[config.mk]
export PLATFORM = ihp-sg13g2
export DESIGN_NAME = dma_chan_addr_count_regs
export DESIGN_NICKNAME = d
export VERILOG_FILES = /design/src/rtl/dma_chan_addr_count_regs.sv
export SDC_FILE = /design/constraint.sdc
export NUM_CORES = 1
export LEC_CHECK = 0
export BUFFER_PORTS_ARGS = -buffer_cell sg13g2_buf_2
export CELL_PAD_IN_SITES_DETAIL_PLACEMENT = 0
export CELL_PAD_IN_SITES_GLOBAL_PLACEMENT = 1
export CORE_MARGIN = 20
export CORE_UTILIZATION = 45
export DETAILED_ROUTE_END_ITERATION = 10
export PLACE_DENSITY_LB_ADDON = 0.1
export SLEW_MARGIN = 20
export SYNTH_ARGS = -nofsm -noshare
export SYNTH_HDL_FRONTEND = slang
export SYNTH_SLANG_ARGS = --single-unit
[constraint.sdc]
create_clock -name CLK -period 2 [get_ports CLK]
set_clock_uncertainty 0.05 [all_clocks]
set_input_delay 0.1 -clock CLK [delete_from_list [all_inputs] [get_ports CLK]]
set_output_delay 0.1 -clock CLK [all_outputs]
set_load 0.01 [all_outputs]
[src/rtl/dma_chan_addr_count_regs.sv]
// dma_chan_addr_count_regs
//   Per-channel base/current address and word-count registers for the
//   8237A-compatible DMA model, with the shared byte pointer (BP) that
//   steers low/high byte accesses from the 8-bit CPU bus. Current registers
//   advance on each transfer strobe from timing control; terminal count is
//   flagged with a one-cycle TC pulse.
//
// Ports
//   CLK, RESET_N              clock, asynchronous active-low reset
//   CS_N                      chip select; command strobes ignored while high
//   WR_BASE_ADDR_CMD[n]       write base+current address of channel n
//   RD_CURR_ADDR_CMD[n]       read current address of channel n
//   WR_BASE_WC_CMD[n]         write base+current word count of channel n
//   RD_CURR_WC_CMD[n]         read current word count of channel n
//   CLEAR/SET_BYTE_POINTER_CMD, MASTER_CLEAR_CMD   decoder strobes
//   DB_IN / DB_OUT / DB_OE    CPU data bus write byte, read byte, read enable
//   XFER_STB, XFER_CH         one-cycle transfer-done pulse and its channel
//   ADDR_DEC, AUTOINIT        mode bits of the serviced channel
//   CURR_ADDR                 current address of XFER_CH (combinational)
//   TC, TC_CH                 terminal-count pulse and its channel
module dma_chan_addr_count_regs #(
  parameter int NUM_CH = 4,
  parameter int AW     = 16
) (
  input  logic              CLK,
  input  logic              RESET_N,
  input  logic              CS_N,
  input  logic [NUM_CH-1:0] WR_BASE_ADDR_CMD,
  input  logic [NUM_CH-1:0] RD_CURR_ADDR_CMD,
  input  logic [NUM_CH-1:0] WR_BASE_WC_CMD,
  input  logic [NUM_CH-1:0] RD_CURR_WC_CMD,
  input  logic              CLEAR_BYTE_POINTER_CMD,
  input  logic              SET_BYTE_POINTER_CMD,
  input  logic              MASTER_CLEAR_CMD,
  input  logic [7:0]        DB_IN,
  output logic [7:0]        DB_OUT,
  output logic              DB_OE,
  input  logic              XFER_STB,
  input  logic [1:0]        XFER_CH,
  input  logic              ADDR_DEC,
  input  logic              AUTOINIT,
  output logic [AW-1:0]     CURR_ADDR,
  output logic              TC,
  output logic [1:0]        TC_CH
);

  localparam int N  = NUM_CH;
  localparam int SW = 4 * N + 3;

  // Illegal multi-hot strobe vectors resolve to the lowest channel.
  function automatic logic [N-1:0] lowest_hot(input logic [N-1:0] v);
    return v & (~v + N'(1));
  endfunction

  function automatic logic [AW-1:0] put_byte(input logic [AW-1:0] r,
                                             input logic hi,
                                             input logic [7:0] b);
    return hi ? {b, r[7:0]} : {r[AW-1:8], b};
  endfunction

  function automatic logic [7:0] get_byte(input logic [AW-1:0] r, input logic hi);
    return hi ? r[AW-1:8] : r[7:0];
  endfunction

  // Strobe vector layout: [N-1:0] wr addr, [2N-1:N] rd addr, [3N-1:2N] wr wc,
  // [4N-1:3N] rd wc, then clear BP, set BP, master clear.
  logic [SW-1:0] cmd_raw;
  logic [SW-1:0] stb1_q, stb2_q, ign_q, live;
  logic          armed_q;
  logic [7:0]    db_q;

  assign cmd_raw = CS_N ? '0 :
                   {MASTER_CLEAR_CMD, SET_BYTE_POINTER_CMD, CLEAR_BYTE_POINTER_CMD,
                    lowest_hot(RD_CURR_WC_CMD), lowest_hot(WR_BASE_WC_CMD),
                    lowest_hot(RD_CURR_ADDR_CMD), lowest_hot(WR_BASE_ADDR_CMD)};

  // Stage p0 -> p1: register strobes, then a second stage for edge history.
  // ign_q masks any strobe already high when reset releases, so neither its
  // apparent rise nor its later fall is acted on.
  always_ff @(posedge CLK or negedge RESET_N) begin
    if (!RESET_N) begin
      stb1_q  <= '0;
      stb2_q  <= '0;
      ign_q   <= '0;
      armed_q <= 1'b0;
    end else begin
      stb1_q  <= cmd_raw;
      stb2_q  <= stb1_q;
      armed_q <= 1'b1;
      if (!armed_q) ign_q <= cmd_raw;
      else          ign_q <= ign_q & (stb1_q | stb2_q);
    end
  end

  always_ff @(posedge CLK) begin
    db_q <= DB_IN;
  end

  logic [N-1:0] wa_rise, wc_rise;
  logic         clr_rise, set_rise, mc_rise, bp_toggle;

  assign live      = stb1_q & ~ign_q;
  assign wa_rise   = live[N-1:0]     & ~stb2_q[N-1:0];
  assign wc_rise   = live[3*N-1:2*N] & ~stb2_q[3*N-1:2*N];
  assign clr_rise  = live[4*N]       & ~stb2_q[4*N];
  assign set_rise  = live[4*N+1]     & ~stb2_q[4*N+1];
  assign mc_rise   = live[4*N+2]     & ~stb2_q[4*N+2];
  assign bp_toggle = |(~stb1_q[4*N-1:0] & stb2_q[4*N-1:0] & ~ign_q[4*N-1:0]);

  logic [AW-1:0] base_addr_q [N];
  logic [AW-1:0] curr_addr_q [N];
  logic [AW-1:0] base_wc_q   [N];
  logic [AW-1:0] curr_wc_q   [N];
  logic [AW-1:0] base_addr_d [N];
  logic [AW-1:0] curr_addr_d [N];
  logic [AW-1:0] base_wc_d   [N];
  logic [AW-1:0] curr_wc_d   [N];
  logic          bp_q, bp_d;
  logic          tc_q, tc_d;
  logic [1:0]    tc_ch_q, tc_ch_d;

  // A programming write to the serviced channel, or a master clear, drops the
  // transfer update entirely (including its TC).
  logic xfer_go, xfer_last;
  assign xfer_go   = XFER_STB & ~mc_rise & ~wa_rise[XFER_CH] & ~wc_rise[XFER_CH];
  assign xfer_last = (curr_wc_q[XFER_CH] == '0);

  always_comb begin
    base_addr_d = base_addr_q;
    curr_addr_d = curr_addr_q;
    base_wc_d   = base_wc_q;
    curr_wc_d   = curr_wc_q;
    bp_d        = bp_q;
    tc_d        = 1'b0;
    tc_ch_d     = tc_ch_q;

    if (xfer_go) begin
      if (xfer_last && AUTOINIT) begin
        curr_addr_d[XFER_CH] = base_addr_q[XFER_CH];
        curr_wc_d[XFER_CH]   = base_wc_q[XFER_CH];
      end else begin
        curr_addr_d[XFER_CH] = ADDR_DEC ? curr_addr_q[XFER_CH] - AW'(1)
                                        : curr_addr_q[XFER_CH] + AW'(1);
        curr_wc_d[XFER_CH]   = curr_wc_q[XFER_CH] - AW'(1);
      end
      tc_d    = xfer_last;
      tc_ch_d = XFER_CH;
    end

    for (int i = 0; i < N; i++) begin
      if (wa_rise[i]) begin
        base_addr_d[i] = put_byte(base_addr_q[i], bp_q, db_q);
        curr_addr_d[i] = put_byte(curr_addr_q[i], bp_q, db_q);
      end
      if (wc_rise[i]) begin
        base_wc_d[i] = put_byte(base_wc_q[i], bp_q, db_q);
        curr_wc_d[i] = put_byte(curr_wc_q[i], bp_q, db_q);
      end
    end

    if (bp_toggle) bp_d = ~bp_q;
    if (clr_rise)  bp_d = 1'b0;
    if (set_rise)  bp_d = 1'b1;

    if (mc_rise) begin
      for (int i = 0; i < N; i++) begin
        base_addr_d[i] = '0;
        curr_addr_d[i] = '0;
        base_wc_d[i]   = '0;
        curr_wc_d[i]   = '0;
      end
      bp_d = 1'b0;
      tc_d = 1'b0;
    end
  end

  // Stage p1 -> p2: register file, byte pointer and TC state.
  always_ff @(posedge CLK or negedge RESET_N) begin
    if (!RESET_N) begin
      for (int i = 0; i < N; i++) begin
        base_addr_q[i] <= '0;
        curr_addr_q[i] <= '0;
        base_wc_q[i]   <= '0;
        curr_wc_q[i]   <= '0;
      end
      bp_q    <= 1'b0;
      tc_q    <= 1'b0;
      tc_ch_q <= '0;
    end else begin
      base_addr_q <= base_addr_d;
      curr_addr_q <= curr_addr_d;
      base_wc_q   <= base_wc_d;
      curr_wc_q   <= curr_wc_d;
      bp_q        <= bp_d;
      tc_q        <= tc_d;
      tc_ch_q     <= tc_ch_d;
    end
  end

  // Read-back mux; address reads take precedence, lowest channel wins.
  always_comb begin
    DB_OUT = 8'h00;
    DB_OE  = (|live[2*N-1:N]) | (|live[4*N-1:3*N]);
    for (int i = N - 1; i >= 0; i--) begin
      if (live[3*N+i]) DB_OUT = get_byte(curr_wc_q[i], bp_q);
    end
    for (int i = N - 1; i >= 0; i--) begin
      if (live[N+i]) DB_OUT = get_byte(curr_addr_q[i], bp_q);
    end
  end

  assign CURR_ADDR = curr_addr_q[XFER_CH];
  assign TC        = tc_q;
  assign TC_CH     = tc_ch_q;

endmodule
[ihp-sg13g2_excerpts/config.mk]
# Some lines of ihp-sg13g2/config.mk
# A value set with ?= is a default, which the design's own settings replace.
export DONT_USE_CELLS += \
sg13g2_lgcp_1 \
sg13g2_sighold \
sg13g2_slgcp_1 \
sg13g2_dfrbp_2
export IO_PLACER_V ?= Metal2
export IO_PLACER_H ?= Metal3
export CORE_MARGIN ?= 17.5
export PLACE_DENSITY ?= 0.65
export MIN_ROUTING_LAYER    ?= Metal2
export MAX_ROUTING_LAYER    ?= Metal5
[ihp-sg13g2_excerpts/tech.lef]
# Some lines of ihp-sg13g2/lef/sg13g2_tech.lef
LAYER Metal1
  TYPE ROUTING ;
  DIRECTION HORIZONTAL ;
  PITCH 0.42 ;
  WIDTH 0.16 ;
END Metal1
LAYER Metal2
  TYPE ROUTING ;
  DIRECTION VERTICAL ;
  PITCH 0.48 ;
  WIDTH 0.20 ;
END Metal2
LAYER Metal3
  TYPE ROUTING ;
  DIRECTION HORIZONTAL ;
  PITCH 0.42 ;
  WIDTH 0.20 ;
END Metal3
LAYER Metal4
  TYPE ROUTING ;
  DIRECTION VERTICAL ;
  PITCH 0.48 ;
  WIDTH 0.20 ;
END Metal4
LAYER Metal5
  TYPE ROUTING ;
  DIRECTION HORIZONTAL ;
  PITCH 0.42 ;
  WIDTH 0.20 ;
END Metal5
# Some lines of ihp-sg13g2/lef/sg13g2_stdcell.lef
SITE CoreSite
  CLASS CORE ;
  SIZE 0.48 BY 3.78 ;
END CoreSite
[ihp-sg13g2_excerpts/setRC.tcl]
# Some lines of ihp-sg13g2/setRC.tcl
# kohm/um and pF/um, for estimates until the routed wires are extracted.
set_layer_rc -layer Metal2 -resistance 2.53519E-03 -capacitance 1.69121E-04
set_layer_rc -layer Metal3 -resistance 1.54329E-03 -capacitance 1.82832E-04
set_layer_rc -layer Metal4 -resistance 6.31424E-04 -capacitance 1.66454E-04
set_layer_rc -layer Metal5 -resistance 6.84051E-04 -capacitance 8.57431E-05
set_wire_rc -signal -resistance 2.07259E-03 -capacitance 1.73072E-04
set_wire_rc -clock -resistance 2.48603E-03 -capacitance 1.44812E-04
[ihp-sg13g2_excerpts/cells.lib]
/* An excerpt, not the whole library; the values are those that the flow read. It holds, for a
   selection of cell families, the type with the most total area after synthesis of the first run.
   Some cells of the worst setup path after synthesis of the first run are included. Some of that
   path's arcs have their delay table, with only the index points near the path's slews and loads.
   Where several tables fit an arc's edges, the slowest sets its delay; tables that set no delay on
   this path are left out. Further tables are examples, with their first few index points only.
   Everything else is left out. */
/* ihp-sg13g2/lib/sg13g2_stdcell_typ_1p20V_25C.lib */
library (sg13g2_stdcell_typ_1p20V_25C) {
  delay_model : table_lookup;
  capacitive_load_unit (1,pf);
  leakage_power_unit : "1pW";
  time_unit : "1ns";
  voltage_unit : "1V";
  nom_temperature : 25;
  nom_voltage : 1.2;
  operating_conditions (sg13g2_stdcell_typ_1p20V_25C) {
    process : 1;
    temperature : 25;
    voltage : 1.2;
  }
  lu_table_template (TIMING_DELAY_7x7ds1) {
    variable_1 : input_net_transition;
    variable_2 : total_output_net_capacitance;
  }
  power_lut_template (passive_POWER_7x1ds1) {
    variable_1 : input_transition_time;
  }
  cell (sg13g2_a21oi_1) {
    area : 9.072;
    cell_leakage_power : 114.477;
    pin (Y) {
      direction : "output";
      function : "!((A1*A2)+B1)";
      max_capacitance : 0.3;
    }
    pin (A1) {
      direction : "input";
      capacitance : 0.00301392;
    }
    pin (A2) {
      direction : "input";
      capacitance : 0.00304949;
    }
    pin (B1) {
      direction : "input";
      capacitance : 0.00287829;
    }
  }
  cell (sg13g2_buf_8) {
    area : 23.5872;
    pin (X) {
      direction : "output";
      function : "A";
      max_capacitance : 2.4;
      timing () {
        related_pin : "A";
        timing_sense : positive_unate;
        timing_type : combinational;
        cell_rise (TIMING_DELAY_7x7ds1) {
          index_1 ("0.174, 0.3294");
          index_2 ("0.001, 0.1872");
          values ( \
            "0.118276, 0.194256", \
            "0.153844, 0.234287" \
          );
        }
      }
    }
    pin (A) {
      direction : "input";
      capacitance : 0.00856578;
    }
  }
  cell (sg13g2_dfrbpq_1) {
    area : 48.9888;
    cell_leakage_power : 510.516;
    pin (Q) {
      direction : "output";
      function : "IQ";
      max_capacitance : 0.3;
    }
    pin (CLK) {
      direction : "input";
      capacitance : 0.00276968;
      internal_power () {
        rise_power (passive_POWER_7x1ds1) {
          index_1 ("0.0186, 0.0966, 0.174");
          values ( \
            "0.0110468, 0.0106605, 0.0106869" \
          );
        }
      }
    }
    pin (D) {
      direction : "input";
      capacitance : 0.00141962;
    }
    pin (RESET_B) {
      direction : "input";
      capacitance : 0.00508666;
    }
    ff (IQ,IQN) {
      clear : "RESET_B'";
      clocked_on : "CLK";
      next_state : "D";
    }
  }
  cell (sg13g2_mux4_1) {
    area : 38.1024;
    pin (X) {
      direction : "output";
      function : "(A0*(!S0*!S1))+(A1*(S0*!S1))+(A2*(!S0*S1))+(A3*(S0*S1))";
      max_capacitance : 0.3;
      timing () {
        related_pin : "S0";
        timing_sense : negative_unate;
        timing_type : combinational;
        when : "(A2 * !A3 * S1)";
        cell_fall (TIMING_DELAY_7x7ds1) {
          index_1 ("0.0186, 0.0966");
          index_2 ("0.001, 0.0234");
          values ( \
            "0.194835, 0.275779", \
            "0.234428, 0.315231" \
          );
        }
      }
    }
    pin (A0) {
      direction : "input";
      capacitance : 0.0027824;
    }
    pin (A1) {
      direction : "input";
      capacitance : 0.00275974;
    }
    pin (A2) {
      direction : "input";
      capacitance : 0.00278105;
    }
    pin (A3) {
      direction : "input";
      capacitance : 0.00284281;
    }
    pin (S0) {
      direction : "input";
      capacitance : 0.00824878;
    }
    pin (S1) {
      direction : "input";
      capacitance : 0.00501805;
    }
  }
  cell (sg13g2_nand2_1) {
    area : 7.2576;
    cell_leakage_power : 81.2456;
    pin (Y) {
      direction : "output";
      function : "!(A*B)";
      max_capacitance : 0.3;
    }
    pin (A) {
      direction : "input";
      capacitance : 0.00288593;
    }
    pin (B) {
      direction : "input";
      capacitance : 0.00297812;
    }
  }
  cell (sg13g2_nand3b_1) {
    area : 12.7008;
    pin (Y) {
      direction : "output";
      function : "!(!A_N*B*C)";
      max_capacitance : 0.3;
      timing () {
        related_pin : "C";
        timing_sense : negative_unate;
        timing_type : combinational;
        cell_fall (TIMING_DELAY_7x7ds1) {
          index_1 ("0.0966, 0.174, 0.3294");
          index_2 ("0.001, 0.0234");
          values ( \
            "0.0852217, 0.226951", \
            "0.10193, 0.253028", \
            "0.125252, 0.297875" \
          );
        }
      }
    }
    pin (A_N) {
      direction : "input";
      capacitance : 0.00222256;
    }
    pin (B) {
      direction : "input";
      capacitance : 0.00297309;
    }
    pin (C) {
      direction : "input";
      capacitance : 0.00298984;
    }
  }
  cell (sg13g2_nor4_2) {
    area : 21.7728;
    pin (Y) {
      direction : "output";
      function : "!(A+B+C+D)";
      max_capacitance : 0.6;
      timing () {
        related_pin : "A";
        timing_sense : negative_unate;
        timing_type : combinational;
        cell_rise (TIMING_DELAY_7x7ds1) {
          index_1 ("0.0186, 0.0966");
          index_2 ("0.001, 0.0468");
          values ( \
            "0.111204, 0.386114", \
            "0.13666, 0.41212" \
          );
        }
      }
    }
    pin (A) {
      direction : "input";
      capacitance : 0.00575888;
    }
    pin (B) {
      direction : "input";
      capacitance : 0.00571716;
    }
    pin (C) {
      direction : "input";
      capacitance : 0.00567206;
    }
    pin (D) {
      direction : "input";
      capacitance : 0.00553397;
    }
  }
}
======== Use of the excerpt's cells after synthesis of the first run ========
instances and area
  cell              number  total area (um^2)
  dfrbpq_1          326     15970.3
  a21oi_1           309     2803.2
  nand2_1           365     2649.0
  mux4_1            62      2362.3
  buf_8             5       117.9
  nor4_2            3       65.3
  nand3b_1          4       50.8
  other types (31)  1047    9791.4
  total             2121    33810.4

======== Slew, load and delay along the worst setup path after synthesis of the first run ========
No wires, ideal clock.
start of the path
  kind .................................... input to register
  input arrival ........................... 0.1000 ns
arc by arc
  cell      timing arc  edges         input slew (ns)  load capacitance (pF)  arc delay (ns)
  buf_16    A to X      rise to rise  0.0000           0.0427                 0.0552
  buf_16    A to X      rise to rise  0.0237           0.0639                 0.0709
  mux4_1    S0 to X     rise to fall  0.0300           0.0114                 0.2382
  nor4_2    A to Y      fall to rise  0.0642           0.0148                 0.2092
  nand3b_1  C to Y      rise to fall  0.1879           0.0036                 0.1214
  buf_4     A to X      fall to fall  0.0737           0.0375                 0.1144
  nor4_2    C to Y      fall to rise  0.0443           0.0174                 0.1982
  buf_8     A to X      rise to rise  0.2067           0.0579                 0.1492
  buf_16    A to X      rise to rise  0.0493           0.0317                 0.0769
  a22oi_1   A1 to Y     rise to fall  0.0233           0.0036                 0.0573
  buf_4     A to X      fall to fall  0.0533           0.0122                 0.0869
  a221oi_1  A1 to Y     fall to rise  0.0257           0.0030                 0.1268
  a21oi_1   B1 to Y     rise to fall  0.1082           0.0014                 0.0473
end of the path
  arrival time ............................ 1.6521 ns
  required time ........................... 1.8240 ns
  path slack .............................. 0.1719 ns

==> results.sh, run 1 <==
export IMPL_status="finished, final reports clean"
export IMPL_finalHoldViolCount=0
export IMPL_hp_class="in -> async"
export IMPL_core_area_mm2=0.0734
export IMPL_antennaDiodeCount=0
export IMPL_die_area_mm2=0.0987
export IMPL_route_metal4_wl_um=5510
export IMPL_finalPower_uw=20500
export IMPL_worst_slack_ps=72.9
export IMPL_cts_buffers=50
export IMPL_htreeDepth=3
export IMPL_synth_ff_latch_count=326
export IMPL_cts_tree="built"
export IMPL_ys_seq_area_frac=0.472
export IMPL_dieWidth_um=314
export IMPL_dpl_cell_area_mm2=0.0356
export IMPL_reg2reg_depth=10
export IMPL_numPortBuffers=62
export IMPL_grt_pass1_vias=17000
export IMPL_p_per_area_mw_per_mm2=525
export IMPL_crit_type="reg -> out"
export IMPL_grt_pass1_wl_um=132000
export IMPL_antenna_found_initial=0
export IMPL_metal2_usage=0.285
export IMPL_use_metal3=0.189
export IMPL_timing_rr_end="curr_addr_q[41]"
export IMPL_cpPeakStageDelay_ps=190
export IMPL_ir_drop_v=0.0107
export IMPL_clock_path_buffers=3
export IMPL_setup_viol=0
export IMPL_critPathLaunch="stb1_q[15]"
export IMPL_cts_sinks=326
export IMPL_cp_end_kind="output pin"
export IMPL_wl_per_cell_um=36.8
export IMPL_worstSetupStartpointType="flop"
export IMPL_crit_slowest_cell="dfrbpq_2"
export IMPL_r2r_start="curr_addr_q[17]"
export IMPL_metal4_usage=0.00860
export IMPL_max_slew_margin_rel=0.736
export IMPL_vias=17200
export IMPL_crit_fanout=4
export IMPL_worst_slew_pin_slew_ps=663
export IMPL_row_count=71
export IMPL_crit_required_ps=1850
export IMPL_final_area_mm2=0.0391
export IMPL_grt_overflow=0
export IMPL_dp_hpwl_um=71500
export IMPL_drive_above_1_share=0.105
export IMPL_syn_avg_cell_area_um2=15.9
export IMPL_final_common_cell="nand2_1"
export IMPL_detail_route_iter0_violations=1086
export IMPL_path_cells="nor2b_2 > nor2b_2 > buf_1 > a221oi_1 > nor3_2 > a21oi_2 > o21ai_1 > a21oi_1 > o21ai_1 > buf_2"
export IMPL_finalCritPeriodShare=0.964
export IMPL_postSynthCellCount=2121
export IMPL_tap_cells=0
export IMPL_cts_root_buf="buf_8"
export IMPL_post_route_min_period_ps=1930
export IMPL_synth_cell_types=38
export IMPL_pre_cts_ws_ps=-272
export IMPL_drv_fanout=0
export IMPL_start_util=0.460
export IMPL_drv_slew=0
export IMPL_post_route_drc_count=0
export IMPL_clkTransAtPathRegs_ps=30
export IMPL_wirelength_metal2_um=45200
export IMPL_grtUsageTotal=0.118
export IMPL_route_metal3_wl_um=40000
export IMPL_globalplace_congestion=0.502
export IMPL_nets=2493
export IMPL_syn_to_final_growth_pct=15.5
export IMPL_grt_busiest_layer="Metal2"
export IMPL_synth_area_mm2=0.0338
export IMPL_avgViaCountPerCell=6.96
export IMPL_pin_count=63
export IMPL_grt_max_degree=9
export IMPL_dr_pass1_iters=5
export IMPL_routed_wl_um=90800
export IMPL_p_leak_uw=2.38
export IMPL_grt_setup_unrepaired="true"
export IMPL_rrSetupSlack_ps=140
export IMPL_final_cell_mix="nand2_1, buf_1, dfrbpq_1"
export IMPL_maxCapViolations=0
export IMPL_die_h_um=314
export IMPL_worst_ep_arrival_time_ps=1780
export IMPL_antenna_left=0
export IMPL_clk_latency_ps=350
export IMPL_yosys_warnings=1
export IMPL_fmax_ghz=0.519
-- critical path, delay by kind of cell (launching register included) --
| family | cells | cell delay [ps] |
|---|---|---|
| AOI/OAI and AO/OA | 5 | 580 |
| buffers and inverters | 2 | 270 |
| and+or+nand+nor | 3 | 400 |
| DFF | 1 | 190 |
-- synthesized netlist by cell type --
cell type,number,share of area
a21o_1,9,0.0034
a21oi_1,309,0.083
a21oi_2,4,0.0017
a221oi_1,84,0.036
a22oi_1,72,0.023
and2_1,44,0.012
and3_1,1,0.00038
and4_1,3,0.0013
buf_1,191,0.041
buf_16,6,0.0080
buf_2,37,0.0099
buf_4,16,0.0069
buf_8,5,0.0035
dfrbpq_1,326,0.47
inv_1,114,0.018
mux2_1,14,0.0075
mux4_1,62,0.070
nand2_1,365,0.078
nand2_2,1,0.00032
nand2b_1,55,0.015
nand3_1,13,0.0035
nand3b_1,4,0.0015
nand4_1,4,0.0013
nor2_1,123,0.026
nor2_2,1,0.00032
nor2b_1,31,0.0083
nor2b_2,1,0.00038
nor3_1,48,0.013
nor3_2,2,0.00097
nor4_1,7,0.0023
nor4_2,3,0.0019
o21ai_1,127,0.034
or2_1,10,0.0027
or3_1,4,0.0015
or4_1,1,0.00043
tiehi,1,0.00021
xnor2_1,12,0.0052
xor2_1,11,0.0047
-- power by group --
group	switching, µW	internal [µW]	total, µW
Clock	2020	3800	5820
Combinational	2300	1700	4000
Sequential	516	10200	10700
Total	4830	15700	20500
-- what timing repair did --
item                                   CTS  global route
cloned                                   0             0
gates resized for setup                 18            49
hold buffers                            36             0
setup buffers                            1            10
pin swaps                                1            19
setup endpoints to repair                8            42
endpoints found under the hold margin   43             0
-- state kept, by name (all words and copies together) (netlist names), 2 cells and up --
signal and count:
db_q 8, ign_q 19, stb2_q 19, curr_addr_q 64
stb1_q 19, base_addr_q 64, curr_wc_q 64, TC_CH 2
base_wc_q 64
-- worst max-delay path by stage --
stage / endpoint / slack [ps] / cells after the start
final: DB_OUT[3] / 70 / 10
after global routing: DB_OUT[3] / -70 / 10
after CTS: DB_OUT[0] / -10 / 10
after detailed placement: curr_addr_q[47] / -270 / 11
after global placement: curr_addr_q[31] / -240 / 11
after floorplan: curr_wc_q[5] / 170 / 13
-- through the flow --
| step | utilization | setup TNS [ps] | std cells | hold slack (ps) |
|---|---|---|---|---|
| global route | 0.532 | -282 | 2464 | 19.3 |
| global placement | 0.485 | -10070 | 2359 | 141 |
| detailed placement | 0.485 | -11730 | 2359 | 141 |
| finish | 0.532 | 0 | 2464 | 55.9 |
| CTS | 0.527 | -26.2 | 2454 | 10.6 |
| floorplan | - | 0 | 2129 | 82.2 |
-- layout make-up --
type | instances | area (µm²)
Multi-Input combinational cell | 1425 | 15000
Inverter | 114 | 621
Sequential cell | 326 | 16000
Fill cell | 4093 | 34400
Timing Repair Buffer | 532 | 4970
Clock inverter | 1 | 7.26
Tie cell | 9 | 65.3
Clock buffer | 57 | 2390
-- logic make-up after synthesis --
kind of cell	after synthesis	share of synthesized area
DFF	326	0.472
AOI/OAI and AO/OA	605	0.181
xor gates and xnor gates	23	0.00987
and+or+nand+nor	721	0.171
muxes	76	0.0774
buffers and inverters	369	0.0877
other	1	0.000215
-- layer usage --
layer   part of all wire  up-vias
Metal5           0.00085        -
Metal4             0.061        4
Metal3              0.44      591
Metal2              0.50     8263
Metal1                 -     8298
Power figures use the tool's default switching activity.
==> run 2, diff against run 1 <==
clock period = 2.3 ns   (was 2 ns; I/O delays follow)
==> run 2 against run 1 <==
Effect of this change:
- hold slack got worse by 11 ps
- sequential cell count did not move
- sequential power fell by 13%
- die area did not move
- critical path depth fell by 1
- critical path type unchanged
- critical endpoint is now DB_OUT[1]
==> results.sh, run 2 (synthesized netlist as in run 1, its figures left out) <==
export IMPL_path_cells="nor2b_1 > buf_1 > a221oi_1 > nor3_1 > a21oi_1 > o21ai_1 > a21oi_1 > o21ai_1 > buf_2"
export IMPL_final_cell_mix="nand2_1, dfrbpq_1, a21oi_1"
export IMPL_setup_viol=0
export IMPL_crit_required_ps=2130
export IMPL_crit_type="reg -> out"
export IMPL_grt_setup_unrepaired="false"
export IMPL_hp_class="in -> reg"
export IMPL_postLayoutCoreUtil=0.513
export IMPL_drv_slew=0
export IMPL_pin_count=63
export IMPL_die_h_um=314
export IMPL_crit_slowest_cell="nor2b_1"
export IMPL_cp_end_kind="output pin"
export IMPL_finalHoldViolCount=0
export IMPL_syn_to_final_growth_pct=11.5
export IMPL_avgViaCountPerCell=7.16
export IMPL_detail_route_iter0_violations=1108
export IMPL_post_route_min_period_ps=2150
export IMPL_cts_root_buf="buf_8"
export IMPL_drv_fanout=0
export IMPL_status="finished, final reports clean"
export IMPL_wl_per_cell_um=38.2
export IMPL_dpl_cell_area_mm2=0.0346
export IMPL_grt_overflow=0
export IMPL_row_count=71
export IMPL_pre_cts_ws_ps=-52.0
export IMPL_cts_buffers=50
export IMPL_worst_slack_ps=147
export IMPL_crit_fanout=6
export IMPL_routed_wl_um=90000
export IMPL_core_area_mm2=0.0734
export IMPL_finalCritPeriodShare=0.936
export IMPL_dp_hpwl_um=70200
export IMPL_drive_above_1_share=0.0765
export IMPL_p_per_area_mw_per_mm2=465
export IMPL_globalplace_congestion=0.496
export IMPL_antenna_found_initial=0
export IMPL_grtUsageTotal=0.118
export IMPL_htreeDepth=3
export IMPL_start_util=0.460
export IMPL_vias=16800
export IMPL_worstSetupStartpointType="flop"
export IMPL_worst_slew_pin_slew_ps=712
export IMPL_cp_top_family="compound AO/OA/AOI/OAI gates"
export IMPL_clock_path_buffers=3
export IMPL_crit_buf_inv=2
export IMPL_maxCapViolations=0
export IMPL_grt_max_degree=9
export IMPL_finalPower_uw=17500
export IMPL_grt_pass1_vias=16600
export IMPL_dr_pass1_iters=5
export IMPL_ir_drop_v=0.0114
export IMPL_final_area_mm2=0.0377
export IMPL_fmax_ghz=0.465
export IMPL_p_leak_uw=2.44
export IMPL_die_area_mm2=0.0987
export IMPL_antennaDiodeCount=0
export IMPL_worst_ep_arrival_time_ps=1990
export IMPL_finalSetupTns_ps=0
export IMPL_clk_latency_ps=340
export IMPL_post_route_drc_count=0
export IMPL_numPortBuffers=62
export IMPL_grt_pass1_wl_um=131000
export IMPL_antenna_left=0
export IMPL_final_common_cell="nand2_1"
export IMPL_tap_cells=0
export IMPL_cts_tree="built"
export IMPL_cts_sinks=326
export IMPL_max_slew_margin_rel=0.716
export IMPL_cpPeakStageDelay_ps=320
export IMPL_nets=2383
export IMPL_dieWidth_um=314
export IMPL_clkTransAtPathRegs_ps=30
-- run 2: cell type report --
type | count | area, µm²
fill | 4199 | 35700
sequential | 326 | 16000
multi-input combinational | 1425 | 14900
timing repair buffer | 422 | 3740
clock buffer | 57 | 2390
inverter | 114 | 621
tie | 9 | 65.3
clock inverter | 1 | 7.26
-- run 2: path summary, 6_finish.rpt --
path / startpoint / endpoint / slack (ps) / cells after the start
min reg2reg: stb1_q[16] / stb2_q[16] / 170 / 0
max reg2reg: curr_wc_q[38] / curr_wc_q[30] / 250 / 10
min in group asynchronous: RESET_N / curr_addr_q[8] / 210 / 2
max: stb1_q[13] / DB_OUT[1] / 150 / 9
max in group asynchronous: RESET_N / base_addr_q[23] / 1410 / 4
min: RD_CURR_WC_CMD[1] / ign_q[14] / 50 / 5
-- run 2: report_power, final --
part           internal (µW)  switching (µW)  total (µW)
clock                   3300            1750        5060
sequential              8860             471        9330
combinational           1240            1910        3160
-- run 2: worst register-to-register path: stages, from the launching register on --
cell and delay [ps]:
dfrbpq_1 210, mux4_1 240, nor4_1 230, nand3b_1 190, buf_1 120, buf_1 150, nor3_1 240, xnor2_1 220
nor2_2 90, a221oi_1 150, a21oi_1 60
-- run 2: timing repair --
item	CTS	global route
hold buffers	38	0
gates resized for setup	1	8
setup buffers	0	5
hold endpoints to repair	42	0
setup endpoints to repair	3	8
-- run 2: metrics by stage --
| step | std cells | hold WS, ps |
|---|---|---|
| after global routing | 2354 | 26.5 |
| after CTS | 2349 | 15.3 |
| after detailed placement | 2253 | 156 |
| final | 2354 | 45.0 |
| after floorplan | 2129 | 97.2 |
| after global placement | 2253 | 156 |
-- run 2: layer usage --
layer   track usage  vias up  routed length [µm]
Metal2        0.288     8127               44700
Metal4      0.00415       23                4740
Metal1            -     8071                   -
Metal5     0.000313        -                 283
Metal3        0.189      628               40300
==> run 3, diff against run 2 <==
ABC_AREA = 1   (was not set)
clock period = 2.4 ns   (was 2.3 ns; I/O delays follow)
==> run 3 against run 2 <==
Effect of this change:
- the flow now finishes with violations (negative setup slack)
- clock power shrank 4.3%
- core utilization grew 2.3 points
- critical path depth grew 13
- sequential cell count is the same
- combinational power grew 7.6%
- wire length grew 2.6%
- synthesized cell count grew 6.9%
- register-to-register slack lost 280 ps
- critical path type is now reg -> reg
- largest cell class unchanged
- highest routed layer unchanged
==> results.sh, run 3 <==
export IMPL_status="finished with violations"
export IMPL_failed_checks="negative setup slack"
export IMPL_ir_drop_v=0.0130
export IMPL_maxCapViolations=0
export IMPL_synth_top_area_share=0.486
export IMPL_numPortBuffers=62
export IMPL_grt_max_degree=9
export IMPL_swShare=0.246
export IMPL_yosys_warnings=1
export IMPL_drive_above_1_share=0.103
export IMPL_pre_cts_ws_ps=-248
export IMPL_dpl_cell_count=2540
export IMPL_htreeDepth=3
export IMPL_worst_slew_pin_slew_ps=571
export IMPL_yosysTopAreaCell="dfrbpq_1"
export IMPL_drv_slew=0
export IMPL_p_per_area_mw_per_mm2=460
export IMPL_grt_overflow=0
export IMPL_internal_power_uw=13300
export IMPL_netlist_top_cells_area="dfrbpq_1, o21ai_1, a22oi_1, nand2_1, inv_1"
export IMPL_vias=17600
export IMPL_fillers=4115
export IMPL_crit_required_ps=2550
export IMPL_die_h_um=310
export IMPL_netlist_top_cells_count="dfrbpq_1, inv_1, nand2_1"
export IMPL_switchingPower_uw=4330
export IMPL_crit_fanout=7
export IMPL_cts_sinks=326
export IMPL_post_route_drc_count=0
export IMPL_post_route_min_period_ps=2430
export IMPL_die_area_mm2=0.0963
export IMPL_synth_ff_latch_count=326
export IMPL_row_count=70
export IMPL_finalCritPeriodShare=1.01
export IMPL_p_leak_uw=2.27
export IMPL_clock_path_buffers=3
export IMPL_grt_pass1_vias=17600
export IMPL_final_common_cell="dfrbpq_1"
export IMPL_globalplace_congestion=0.535
export IMPL_routed_wl_um=92300
export IMPL_synth_area_mm2=0.0329
export IMPL_antenna_found_initial=1
export IMPL_tap_cells=0
export IMPL_final_cell_mix="dfrbpq_1, buf_1, inv_1"
export IMPL_cp_end_kind="flop"
export IMPL_max_slew_margin_rel=0.772
export IMPL_antenna_left=0
export IMPL_setup_viol=14
export IMPL_dp_hpwl_um=74900
export IMPL_synth_cell_types=38
export IMPL_worst_ep_arrival_time_ps=2570
export IMPL_p_seq_frac=0.532
export IMPL_nets=2668
export IMPL_clkPwrFrac=0.275
export IMPL_cts_tree="built"
export IMPL_clk_latency_ps=340
export IMPL_route_metal3_wl_um=44700
export IMPL_route_metal4_wl_um=3880
export IMPL_finalNonFillerCells=2640
export IMPL_core_area_mm2=0.0714
export IMPL_finalHoldViolCount=0
export IMPL_antennaDiodeCount=0
export IMPL_ys_seq_area_frac=0.486
export IMPL_grtUsageTotal=0.123
export IMPL_worstSetupStartpointType="flop"
export IMPL_syn_avg_cell_area_um2=14.5
export IMPL_p_comb_frac=0.193
export IMPL_cts_buffers=50
export IMPL_grt_pass1_wl_um=135000
export IMPL_wirelength_metal2_um=43500
export IMPL_grt_setup_unrepaired="true"
export IMPL_wl_per_cell_um=35.0
export IMPL_clkTransAtPathRegs_ps=30
export IMPL_cts_root_buf="buf_8"
export IMPL_hp_class="in -> reg"
export IMPL_postLayoutCoreUtil=0.537
export IMPL_avgViaCountPerCell=6.67
export IMPL_postSynthCellCount=2267
export IMPL_detail_route_iter0_violations=1142
export IMPL_finalPower_uw=17600
export IMPL_syn_to_final_growth_pct=16.6
export IMPL_crit_type="reg -> reg"
export IMPL_yosysMostFrequentCell="dfrbpq_1"
export IMPL_worst_slack_ps=-27.0
export IMPL_ys_flop_type="dfrbpq_1"
export IMPL_dieWidth_um=310
export IMPL_fmax_ghz=0.412
export IMPL_dr_pass1_iters=5
export IMPL_drv_fanout=0
export IMPL_start_util=0.460
export IMPL_pin_count=63
run 3: cell count changes in the layout (fill, tap and decap cells not counted), sizes merged, moves of 69 or more:
cell	before	now
o21ai	127	260
inv	115	300
nand3	13	112
nand2	366	297
a22oi	72	207
a21oi	313	137
a221oi	84	13
buf	441	518
run 3: power groups by stage:
stage	clock, µW	sequential (µW)	combinational [µW]
6_report	4840	9380	3400
4_1_cts	4840	9370	3330
3_5_place_dp	0	9420	3270
2_1_floorplan	0	9170	2060
3_3_place_gp	0	9420	3240
5_1_grt	5040	9460	3740
run 3: path summary, 6_finish.rpt:
kind / from / endpoint / slack (ps) / cells past startpoint
max in group asynchronous: RESET_N / base_addr_q[16] / 1100 / 5
hold / removal: XFER_CH[1] / TC_CH[1] / 130 / 4
setup reg to reg: curr_wc_q[49] / curr_addr_q[29] / -30 / 22
min in group asynchronous: RESET_N / base_addr_q[11] / 370 / 2
hold reg to reg: stb1_q[1] / stb2_q[1] / 170 / 0
setup / recovery: curr_wc_q[49] / curr_addr_q[29] / -30 / 22
run 3: per-layer routing:
layer   GRT usage  vias up  part of all wire
Metal2      0.279     8469              0.47
Metal3      0.215      588              0.48
Metal1          -     8534                 -
Metal4    0.00198       21             0.042
Metal5  0.0000704        -            0.0019
run 3: critical path, stage by stage (launching register included):
cell and delay, ps:
dfrbpq_1 190, a22oi_1 90, and2_1 130, nand2_2 70, nor2_2 70, nand2_2 60
nor2b_2 70, nand2_2 60, nor2b_2 70, nand2_2 80, nor2_2 60, nand3_1 90
nand2b_2 130, nand2b_2 130, nor3_2 140, nand3_1 170, buf_8 140, buf_8 80
a21o_1 110, o21ai_1 70, buf_2 140, nand2_2 40, a22oi_1 70
run 3: cell type report:
type | count | area (µm²) | area share
clock buffer | 57 | 2390 | 0.0624
tie | 9 | 65.3 | 0.00171
multi-input combinational | 1455 | 13700 | 0.358
timing repair buffer | 493 | 4480 | 0.117
clock inverter | 2 | 10.9 | 0.000284
inverter | 298 | 1670 | 0.0436
sequential | 326 | 16000 | 0.417
run 3: what timing repair did:
item | CTS | global route
cloned | 0 | 0
pin swaps | 3 | 9
hold buffers | 32 | 0
endpoints found under the hold margin | 47 | 0
endpoints found under the setup margin | 18 | 134
setup buffers | 4 | 6
gates resized for setup | 2 | 30
run 3: kinds of logic (layout without fill, tap and decap cells):
family,after synthesis,after routing,share of synthesized area
and+or+nand+nor,762,762,0.196
AOI/OAI and AO/OA,636,636,0.191
buffers and inverters,485,850,0.0990
DFF,326,326,0.486
xor gates and xnor gates,30,30,0.0133
muxes,27,27,0.0149
other,1,9,0.000221
run 3: per-stage QoR:
stage	hold slack, ps	area (µm²)	setup TNS, ps
after detailed placement	161	35200	-22370
final	125	38300	-117
after floorplan	102	32900	-988
after CTS	87.5	38100	-1.19
after global routing	101	38300	-19050
after global placement	157	35200	-14950
